$ cat src/rtl/mc_pkg.sv
// -----------------------------------------------------------------------------
// mc_pkg
// Shared definitions for the multicycle controller:
//   - state_t     : 8-bit FSM state encoding (these values are visible on the
//                   State_Out / Next_State ports)
//   - OP_*        : opcode values held in the top four instruction bits
//   - get_field   : pulls a right-justified bit field out of an instruction word
//   - get_opcode  : the opcode field of a WIDTH-bit instruction
//   - exec_state  : the state that DECODE moves to for a given opcode
// Instruction words are zero-extended to MAX_W bits before they are passed to
// the helpers, so one set of functions serves every legal WIDTH.
// -----------------------------------------------------------------------------
package mc_pkg;

  typedef enum logic [7:0] {
    ST_INIT   = 8'd0,
    ST_FETCH  = 8'd1,
    ST_DECODE = 8'd2,
    ST_LOAD_A = 8'd3,
    ST_LOAD_B = 8'd4,
    ST_STORE  = 8'd5,
    ST_ALU    = 8'd6,
    ST_HALT   = 8'd7,
    ST_NOOP   = 8'd8
  } state_t;

  localparam logic [3:0] OP_NOOP     = 4'd0;
  localparam logic [3:0] OP_STORE    = 4'd1;
  localparam logic [3:0] OP_LOAD     = 4'd2;
  localparam logic [3:0] OP_ALU_BASE = 4'd3;
  localparam logic [3:0] OP_HALT     = 4'd15;

  // Widest instruction word the helpers can handle.
  localparam int MAX_W = 64;

  // Returns ir[msb -: len], right-justified and zero-filled above.
  function automatic logic [MAX_W-1:0] get_field(input logic [MAX_W-1:0] ir,
                                                 input int msb, input int len);
    logic [MAX_W-1:0] mask;
    mask = ~({MAX_W{1'b1}} << len);
    return (ir >> (msb - len + 1)) & mask;
  endfunction

  function automatic logic [3:0] get_opcode(input logic [MAX_W-1:0] ir, input int width);
    return 4'(get_field(ir, width - 1, 4));
  endfunction

  function automatic state_t exec_state(input logic [3:0] op);
    case (op)
      OP_NOOP:  return ST_NOOP;
      OP_STORE: return ST_STORE;
      OP_LOAD:  return ST_LOAD_A;
      OP_HALT:  return ST_HALT;
      default:  return ST_ALU;   // opcodes 3..14
    endcase
  endfunction

endpackage

$ cat src/rtl/mc_decode.sv
// -----------------------------------------------------------------------------
// mc_decode
// Moore control decode: current state + instruction register -> datapath and
// instruction-memory control. Every output is zero unless the current state
// drives it, so asserting reset (which forces the state to INIT) drops all
// strobes without waiting for a clock edge.
// Ports:
//   i_state                     current FSM state
//   i_ir                        instruction register
//   o_i_rd                      instruction fetch request (FETCH)
//   o_d_addr, o_d_wr            data-memory address / write strobe
//   o_rf_s                      register write-data select (1 = memory)
//   o_rf_w_en                   register write enable
//   o_rf_w_addr/a_addr/b_addr   register-file addresses
//   o_alu_sel                   ALU operation (opcode - 3)
// -----------------------------------------------------------------------------
module mc_decode
  import mc_pkg::*;
#(
  parameter int WIDTH    = 16,
  parameter int D_ADDR_W = 8,
  parameter int R_ADDR_W = 4
) (
  input  state_t              i_state,
  input  logic [WIDTH-1:0]    i_ir,
  output logic                o_i_rd,
  output logic [D_ADDR_W-1:0] o_d_addr,
  output logic                o_d_wr,
  output logic                o_rf_s,
  output logic                o_rf_w_en,
  output logic [R_ADDR_W-1:0] o_rf_w_addr,
  output logic [R_ADDR_W-1:0] o_rf_a_addr,
  output logic [R_ADDR_W-1:0] o_rf_b_addr,
  output logic [3:0]          o_alu_sel
);

  logic [MAX_W-1:0]    w_ir_ext;
  logic [3:0]          w_opcode;
  logic [R_ADDR_W-1:0] w_ra;
  logic [R_ADDR_W-1:0] w_rb;
  logic [R_ADDR_W-1:0] w_rw;
  logic [D_ADDR_W-1:0] w_mem_addr;

  assign w_ir_ext   = MAX_W'(i_ir);
  assign w_opcode   = get_opcode(w_ir_ext, WIDTH);
  // ra sits just below the opcode; rb and rw are the next two fields down.
  assign w_ra       = R_ADDR_W'(get_field(w_ir_ext, WIDTH - 5, R_ADDR_W));
  assign w_rb       = R_ADDR_W'(get_field(w_ir_ext, WIDTH - 5 - R_ADDR_W, R_ADDR_W));
  assign w_rw       = R_ADDR_W'(get_field(w_ir_ext, WIDTH - 5 - 2 * R_ADDR_W, R_ADDR_W));
  assign w_mem_addr = D_ADDR_W'(get_field(w_ir_ext, D_ADDR_W - 1, D_ADDR_W));

  always_comb begin
    // NOTE: every output gets a default before the case so no path leaves a
    // signal unassigned, which would otherwise infer a latch.
    o_i_rd      = 1'b0;
    o_d_addr    = '0;
    o_d_wr      = 1'b0;
    o_rf_s      = 1'b0;
    o_rf_w_en   = 1'b0;
    o_rf_w_addr = '0;
    o_rf_a_addr = '0;
    o_rf_b_addr = '0;
    o_alu_sel   = '0;

    case (i_state)
      ST_FETCH: begin
        o_i_rd = 1'b1;
      end
      ST_LOAD_A: begin
        o_d_addr    = w_mem_addr;
        o_rf_s      = 1'b1;
        o_rf_w_addr = w_ra;
      end
      ST_LOAD_B: begin
        // Memory read data is captured into ra in this second cycle.
        o_d_addr    = w_mem_addr;
        o_rf_s      = 1'b1;
        o_rf_w_en   = 1'b1;
        o_rf_w_addr = w_ra;
      end
      ST_STORE: begin
        o_d_addr    = w_mem_addr;
        o_rf_a_addr = w_ra;
        o_d_wr      = 1'b1;
      end
      ST_ALU: begin
        o_rf_a_addr = w_ra;
        o_rf_b_addr = w_rb;
        o_rf_w_addr = w_rw;
        o_alu_sel   = w_opcode - OP_ALU_BASE;
        o_rf_s      = 1'b0;
        o_rf_w_en   = 1'b1;
      end
      default: ;
    endcase
  end

endmodule

$ cat src/rtl/multicycle_controller.sv
// -----------------------------------------------------------------------------
// multicycle_controller
// Multicycle fetch/decode/execute sequencer for the register-file/ALU/data
// memory datapath. It holds the FSM, PC, IR and retired-instruction counter;
// control decode lives in mc_decode.
// Ports:
//   i_clk, i_rst            clock / asynchronous active-high reset
//   i_resume                leaves HALT when high at a clock edge
//   o_i_rd, o_i_addr        instruction fetch request / address (= PC)
//   i_i_valid, i_i_data     instruction data valid / instruction word
//   o_d_addr, o_d_wr        data-memory address / write strobe
//   o_rf_s, o_rf_w_en       register write-data select / write enable
//   o_rf_w_addr, o_rf_a_addr, o_rf_b_addr   register addresses
//   o_alu_sel               ALU operation
//   o_ir, o_pc              instruction register / program counter
//   o_state, o_next_state   current and next FSM encoding
//   o_retired               retired-instruction count (wraps)
//   o_halted                high in HALT
// -----------------------------------------------------------------------------
module multicycle_controller
  import mc_pkg::*;
#(
  parameter int WIDTH    = 16,
  parameter int D_ADDR_W = 8,
  parameter int R_ADDR_W = 4,
  parameter int I_ADDR_W = 7
) (
  input  logic                i_clk,
  input  logic                i_rst,
  input  logic                i_resume,
  output logic                o_i_rd,
  output logic [I_ADDR_W-1:0] o_i_addr,
  input  logic                i_i_valid,
  input  logic [WIDTH-1:0]    i_i_data,
  output logic [D_ADDR_W-1:0] o_d_addr,
  output logic                o_d_wr,
  output logic                o_rf_s,
  output logic                o_rf_w_en,
  output logic [R_ADDR_W-1:0] o_rf_w_addr,
  output logic [R_ADDR_W-1:0] o_rf_a_addr,
  output logic [R_ADDR_W-1:0] o_rf_b_addr,
  output logic [3:0]          o_alu_sel,
  output logic [WIDTH-1:0]    o_ir,
  output logic [I_ADDR_W-1:0] o_pc,
  output logic [7:0]          o_state,
  output logic [7:0]          o_next_state,
  output logic [15:0]         o_retired,
  output logic                o_halted
);

  // Parameter sanity, checked at elaboration.
  if (WIDTH != 4 + R_ADDR_W + D_ADDR_W) begin : g_bad_width
    $error("multicycle_controller: WIDTH must equal 4 + R_ADDR_W + D_ADDR_W");
  end
  if (D_ADDR_W < 2 * R_ADDR_W) begin : g_bad_d_addr_w
    $error("multicycle_controller: D_ADDR_W must be >= 2 * R_ADDR_W");
  end
  if (WIDTH > MAX_W) begin : g_too_wide
    $error("multicycle_controller: WIDTH exceeds mc_pkg::MAX_W");
  end

  state_t              r_state;
  state_t              w_next_state;
  logic [I_ADDR_W-1:0] r_pc;
  logic [WIDTH-1:0]    r_ir;
  logic [15:0]         r_retired;
  logic [3:0]          w_opcode;
  logic                w_fetch_done;
  logic                w_retire;

  assign w_opcode     = get_opcode(MAX_W'(r_ir), WIDTH);
  assign w_fetch_done = (r_state == ST_FETCH) && i_i_valid;

  // An instruction retires as it leaves its last execute state; HALT counts
  // on entry so a long halt does not delay the count.
  assign w_retire = (r_state inside {ST_LOAD_B, ST_STORE, ST_ALU, ST_NOOP}) ||
                    ((r_state == ST_DECODE) && (w_next_state == ST_HALT));

  // ---------------------------------------------------------------------------
  // FSM process 1: state register
  // ---------------------------------------------------------------------------
  always_ff @(posedge i_clk or posedge i_rst) begin
    if (i_rst) begin
      // NOTE: non-blocking assignments for all clocked state, so every register
      // samples pre-edge values regardless of block ordering.
      r_state <= ST_INIT;
    end else begin
      r_state <= w_next_state;
    end
  end

  // ---------------------------------------------------------------------------
  // FSM process 2: next-state logic
  // ---------------------------------------------------------------------------
  always_comb begin
    w_next_state = r_state;
    case (r_state)
      ST_INIT:   w_next_state = ST_FETCH;
      ST_FETCH:  if (i_i_valid) w_next_state = ST_DECODE;
      ST_DECODE: w_next_state = exec_state(w_opcode);
      ST_LOAD_A: w_next_state = ST_LOAD_B;
      ST_LOAD_B,
      ST_STORE,
      ST_ALU,
      ST_NOOP:   w_next_state = ST_FETCH;
      ST_HALT:   if (i_resume) w_next_state = ST_FETCH;
      default:   w_next_state = ST_INIT;
    endcase
  end

  // ---------------------------------------------------------------------------
  // PC, IR and retired counter
  // ---------------------------------------------------------------------------
  always_ff @(posedge i_clk or posedge i_rst) begin
    if (i_rst) begin
      // NOTE: only these few control registers take a reset; they define the
      // restart point, and there is no storage array here to clear.
      r_pc      <= '0;
      r_ir      <= '0;
      r_retired <= '0;
    end else begin
      if (w_fetch_done) begin
        r_ir <= i_i_data;
        r_pc <= r_pc + 1'b1;   // wraps naturally at 2^I_ADDR_W
      end
      if (w_retire) begin
        r_retired <= r_retired + 16'd1;
      end
    end
  end

  // ---------------------------------------------------------------------------
  // FSM process 3: Moore output decode
  // ---------------------------------------------------------------------------
  mc_decode #(
    .WIDTH    (WIDTH),
    .D_ADDR_W (D_ADDR_W),
    .R_ADDR_W (R_ADDR_W)
  ) u_decode (
    .i_state     (r_state),
    .i_ir        (r_ir),
    .o_i_rd      (o_i_rd),
    .o_d_addr    (o_d_addr),
    .o_d_wr      (o_d_wr),
    .o_rf_s      (o_rf_s),
    .o_rf_w_en   (o_rf_w_en),
    .o_rf_w_addr (o_rf_w_addr),
    .o_rf_a_addr (o_rf_a_addr),
    .o_rf_b_addr (o_rf_b_addr),
    .o_alu_sel   (o_alu_sel)
  );

  assign o_i_addr     = r_pc;
  assign o_pc         = r_pc;
  assign o_ir         = r_ir;
  assign o_state      = r_state;
  assign o_next_state = w_next_state;
  assign o_retired    = r_retired;
  assign o_halted     = (r_state == ST_HALT);

endmodule

$ cat config.mk
export PLATFORM = ihp-sg13g2
export DESIGN_NAME = multicycle_controller
export DESIGN_NICKNAME = d
export VERILOG_FILES = /design/src/rtl/mc_pkg.sv /design/src/rtl/mc_decode.sv /design/src/rtl/multicycle_controller.sv
export SDC_FILE = /design/constraint.sdc
export NUM_CORES = 1
export LEC_CHECK = 0
export BUFFER_PORTS_ARGS = -buffer_cell sg13g2_buf_4
export CAP_MARGIN = 20
export CORE_MARGIN = 20
export CORE_UTILIZATION = 52
export DETAILED_ROUTE_END_ITERATION = 16
export GPL_ROUTABILITY_DRIVEN = 0
export HOLD_SLACK_MARGIN = 0.15
export PLACE_DENSITY_LB_ADDON = 0.25
export REMOVE_ABC_BUFFERS = 1
export SYNTH_ARGS = -nofsm -noshare
export SYNTH_HDL_FRONTEND = slang
export SYNTH_SLANG_ARGS = --single-unit
$ cat constraint.sdc
create_clock -name i_clk -period 2.3 [get_ports i_clk]
set_input_delay 0.115 -clock i_clk [delete_from_list [all_inputs] [get_ports i_clk]]
set_output_delay 0.115 -clock i_clk [all_outputs]
set_load 0.03 [all_outputs]
==> results of run 1 <==
-- cells by family after synthesis --
logic type,after synthesis
AOI/OAI and AO/OA,23
DFF,43
muxes,11
buffers and inverters,40
and+or+nand+nor,99
xor gates and xnor gates,25
other,1
-- report_power, final --
group,internal [mW],switching (mW)
clock network,0.150,0.171
logic,0.740,0.954
registers,1.36,0.201
-- cell usage after synthesis --
cell type	n	share of area (%)
dfrbpq_1	43	52
buf_1	20	3.6
nand2_1	20	3.6
and2_1	19	4.2
inv_1	15	2.0
nor3_1	15	3.3
xor2_1	15	5.3
o21ai_1	14	3.1
nor2_1	12	2.1
mux2_1	11	4.9
xnor2_1	10	3.6
a21oi_1	7	1.6
nand4_1	7	1.9
nand3_1	6	1.3
nor4_1	5	1.3
buf_2	4	0.89
nand2b_1	4	0.89
or2_1	3	0.67
a221oi_1	2	0.71
nand3b_1	2	0.62
and3_1	1	0.31
and4_1	1	0.36
buf_4	1	0.36
nand2b_2	1	0.36
nor2b_1	1	0.22
nor4_2	1	0.53
or4_1	1	0.36
tielo	1	0.18
-- metrics by stage --
stage	hold slack [ps]	power, mW	area [sq um]	setup WS (ps)	std cells
2_1_floorplan	211	2.46	3930	461	224
3_3_place_gp	275	3.22	5550	849	345
3_5_place_dp	280	3.26	5550	760	345
4_1_cts	162	3.59	5970	758	375
5_1_grt	189	3.75	5970	634	375
6_report	180	3.57	5970	760	375
-- how the worst max path moves through the flow --
| stage | startpoint | end | slack (ps) | cells past startpoint |
|---|---|---|---|---|
| floorplan | o_state[1] | o_i_addr[6] | 460 | 5 |
| global placement | o_state[3] | o_retired[3] | 850 | 8 |
| detailed placement | o_state[3] | o_retired[12] | 760 | 8 |
| CTS | o_state[3] | o_retired[12] | 760 | 8 |
| global route | o_state[3] | o_rf_w_addr[2] | 630 | 6 |
| finish | o_state[3] | o_retired[12] | 760 | 8 |
-- critical path: cells and delay by family (launching register included) --
| kind | cells | cell delay (ps) |
|---|---|---|
| xor gates and xnor gates | 1 | 110 |
| DFF | 1 | 250 |
| buffers and inverters | 3 | 580 |
| and+or+nand+nor | 2 | 240 |
| AOI/OAI and AO/OA | 2 | 240 |
-- flip-flops by register name (all words and copies together), names as in the netlist --
signal,count
o_i_addr,7
o_ir,16
o_retired,16
o_state,4
-- layer usage --
layer   track usage (%)  vias up  wire [microns]
Metal5                0        -               0
Metal3             12.2       31            4150
Metal1                -     1086               -
Metal4                0        0             189
Metal2             22.3      918            5510
-- repair_timing --
action | 4_1_cts | 5_1_grt
hold endpoints to repair | 16 | 0
resized for setup | 0 | 0
hold buffers | 16 | 0
-- final cells by class --
class / instances / area [sq um] / area share, %
sequential: 43 / 2110 / 35.3
inverter: 15 / 81.6 / 1.37
clock buffer: 9 / 131 / 2.19
clock inverter: 5 / 27.2 / 0.456
timing repair buffer: 137 / 1880 / 31.5
tie: 8 / 58.1 / 0.973
multi-input combinational: 158 / 1680 / 28.2
==> results.md, run 1 <==
* Max incr delay on CP at 250 ps
* DIE AREA at 16,500 sq um
* Initial Util at 55.5%
* Ports at between 100 and 150
* Die Y at roughly 130 microns
* Seq/Total Area, Yosys at 51.7%
* Root buf cell: buf_4
* R2R depth at 8
* DPL Wire Length at 7980 microns
* Final Hold Fails at 0
* Core region area at approximately 7300 sq um
* Compound-gate portion of the synthesized area at 5.39%
* Initial antenna violation count at 0
* Leak at 140 nW
* DRT antenna net count at 0
* Vias in the first global route at ~2,100
* # fillers at 286
* Simple-gate portion of the synthesized area at 22.1%
* Max capacitance violation total at 0
* Buffers on Ports at 102
* Wire length per cell at roughly 26 microns
* Num rows at 22
* WP data arrival at 1650 ps
* R2R Path End: o_retired[12]
* Postcts setup bufs at 0
* # Taps at 0
* Setup slack, reg-to-reg at 760 ps
* Critical path launch point type: register
* Worst vdd ir at 4.08 mV
* Chip Width at 129 microns
* All-Layer GR Usage at 8.30%
* Synth warnings at 1
* Final nets at 392
* Most frequent cells in the layout: buf_4 (111), dfrbpq_1 (43), inv_1 (20), nand2_1 (20)
* Worst Hold Path Cells at 4
* Clock skew at about 5.6 ps
* WHS Endpoint: o_state[2]
* Max H-tree Level at 3
* RSZ-0062 raised after global routing: no
* Cell count after synthesis at 242
* Post-synthesis register bit count at 43
* First-pass GRT wire length at 14,900 microns
* PwrDens at 599 nW/um^2
* Most common cell after layout, fill and taps aside: buf_4
* Crit-path slowest cell: dfrbpq_1
* Period utilization at 67.0%
* Clk Latency, worst-skew pair at about 230 ps
* Largest family of logic cells by synthesized area: simple AND/OR/NAND/NOR gates
* WP data required at 2410 ps
* Final wirelength at 9850 microns
* Status: finished, final reports clean
* Post-synthesis mux area share at 4.90%
* Setup Crit Path Kind: register to register
* Critical path cell sequence: buf_1, nand2b_1, o21ai_1, a221oi_1, buf_1, buf_1, nor3_1, xor2_1
* Post-layout util at 81.3%
* Clock transition at path regs at about 50 ps
* Area growth, synth to finish at 46.4%
* Max clock buf depth at 2
* Clock Sinks at 43
* Initial DRT Pass Iterations at 4
* Synthesized area per cell at 16.8 sq um
* Synth cell types at 28
* Final worst path period need at 1540 ps
* Grt total ovfl at 0
* Fin Setup TNS at 0 ps
* XOR/XNOR Fraction of Synth Area at 8.90%
* Slew headroom at 86.1%
* Crit path top cell by count: buf_1
* Share of layout cells above drive strength 1 at 30.1%
* Worst slew pin tran at 349 ps
* Max-fanout violation count at 0
* HP Start: i_resume
* Ant diodes at 0
* Syn Std Cell Area at 4080 sq um
* Setup crit end kind: register
* CTS tree: built
* Crit path max fanout at 8
* FMAX at 649 MHz
* # setup viols final at 0
* Reg2reg start: o_state[3]
* Hold crit path type: input port to register
* Routed vias at 2,035
* Largest net degree at the start of global routing at 9
* 1st-iter DRT viols at 76
* Final slew viol count at 0
* DR DRC count at 0
* Detail-routed via count per cell at 5.43
* Num CTS Buffers at 9
No activity file was read; power rests on OpenSTA's default activity.
==> run 2, diff against run 1 <==
Settings changed: CORE_UTILIZATION 52 to 48.
Clock period 2.3 ns to 1.55 ns, I/O delays scaled along.
==> run 2 against run 1 <==
Effect of this change: hold slack lost 15 ps; cell area grew 1.2%; via count increased by 0.93%; critical path depth decreased by 1; global-route usage fell by 0.35 points; total power rose by 50%; sequential share of layout area is 0.40 points lower.
==> results.md, run 2 (synthesis results as in run 1) <==
* Worst vdd ir at 9.63 mV
* Critical path cell sequence: buf_1, nand2b_1, o21ai_1, a221oi_1, buf_1, nor4_1, xor2_1
* Largest net degree at the start of global routing at 9
* Num CTS Buffers at 9
* PwrDens at approximately 890 nW/um^2
* Period utilization at 91.6%
* Critical path launch point type: register
* Wire length per cell at between 20 and 30 microns
* Final slew viol count at 0
* Area growth, synth to finish at 48.1%
* Detail-routed via count per cell at between 5 and 6
* WP data required at 1650 ps
* CTS tree: built
* DR DRC count at 0
* Cell family with most CP delay: simple AND/OR/NAND/NOR gates
* Total power at roughly 5.4 mW
* Grt Metal4 use at less than 1%
* Most frequent cells in the layout: buf_4 (111), dfrbpq_1 (43), buf_1 (22)
* Slew headroom at 88.2%
* Final worst path period need at approximately 1400 ps
* Metal2 GRT Util at roughly 22%
* # setup viols final at 0
* FMAX at 704 MHz
* DPL Wire Length at a little over 8000 microns
* Grt Metal3 use at 11.2%
* Max clock buf depth at 2
* Buffers on Ports at ~100
* Setup Crit Path Kind: register to register
* 1st-iter DRT viols at 82
* Crit path buf inv count at 2
* Hold crit path type: input port to register
* Max H-tree Level at 3
* Initial DRT Pass Iterations at 4
* DRT antenna net count at 0
* Final Hold Fails at 0
* Root buf cell: buf_4
* WP data arrival at 1520 ps
* Die Y at 132 microns
* Leak at about 180 nW
* Setup crit end kind: register
* Ports at 111
* Max incr delay on CP at approximately 240 ps
* First-pass GRT wire length at roughly 15,000 microns
* Clock Sinks at between 40 and 50
* RSZ-0062 raised after global routing: no
* Final wirelength at 10,100 microns
* Max capacitance violation total at 0
* Status: finished, final reports clean
* Ant diodes at 0
* Post-layout util at 75.7%
* Max-fanout violation count at 0
* Share of layout cells above drive strength 1 at 31.2%
* GR peak layer: Metal2
* Clock skew at about 3.1 ps
* Initial Util at 51.1%
* Num rows at 23
* Clock transition at path regs at roughly 40 ps
* Final nets at 399
* FF/Latch Area at 2110 sq um
* Chip Width at 132 microns
* # Taps at 0
* Crit path max fanout at 7
* Routed vias at 2,054
* Most common cell after layout, fill and taps aside: buf_4
* Crit path top cell by count: buf_1
* Vias in the first global route at 2,140
* Core region area at 7970 sq um
* All-Layer GR Usage at under 10%
* Area taken by multi-input logic gates at 1690 sq um
* Worst slew pin tran at just under 300 ps
* DIE AREA at around 17,000 sq um
* # fillers at 346
* Clk Latency, worst-skew pair at 230 ps
* Grt total ovfl at 0
* Crit-path slowest cell: dfrbpq_1
* Initial antenna violation count at 0
* Post-Layout Cell Count at roughly 380
* # placed instances at 350
run 2: report_power, final:
| group | switching [mW] | internal [mW] |
|---|---|---|
| combinational | 1.45 | 1.14 |
| clock | 0.239 | 0.223 |
| sequential | 0.295 | 2.02 |
run 2: worst register-to-register path, stage delays in order, from the launching register on:
cell and delay, ps:
dfrbpq_1 240, buf_1 150, nand2b_1 170, o21ai_1 80, a221oi_1 140, buf_1 170
nor4_1 220, xor2_1 140
run 2: worst paths after layout:
| kind | to | cells past startpoint | start | slack, ps |
|---|---|---|---|---|
| max | o_retired[15] | 7 | o_state[2] | 130 |
| min | o_state[2] | 4 | i_resume | 160 |
| max reg2reg | o_retired[15] | 7 | o_state[2] | 130 |
| min reg2reg | o_retired[15] | 1 | o_retired[15] | 280 |
| max in group asynchronous | o_retired[7] | 4 | i_rst | 920 |
| min in group asynchronous | o_retired[12] | 2 | i_rst | 170 |
run 2: repair_timing:
| item | 4_1_cts | 5_1_grt |
|---|---|---|
| resized for setup | 0 | 2 |
| endpoints found under the hold margin | 16 | 0 |
| setup buffers | 0 | 2 |
| hold buffers | 16 | 0 |
| endpoints found under the setup margin | 0 | 10 |
run 2: per-stage QoR:
step | worst slack, ps | cell area, sq um | hold WS (ps) | setup TNS [ps]
floorplan | -289 | 3930 | 173 | -1180
global placement | 211 | 5590 | 237 | 0
detailed placement | 124 | 5590 | 241 | 0
CTS | 70.0 | 6010 | 157 | 0
global route | 2.41 | 6040 | 162 | 0
finish | 130 | 6040 | 165 | 0
run 2: layer usage:
layer / part of all wire [%] / wire length, microns / up-vias
Metal3: 40 / 4030 / 29
Metal5: 0 / 0 / -
Metal1: - / - / 1100
Metal2: 59 / 5910 / 925
Metal4: 1.2 / 118 / 0
run 2: final cells by class:
class	instances	area share, %
clock inverter	5	0.451
clock buffer	9	2.16
sequential	43	34.9
tie	8	0.962
inverter	15	1.35
multi-input combinational	158	28.1
timing repair buffer	144	32.1
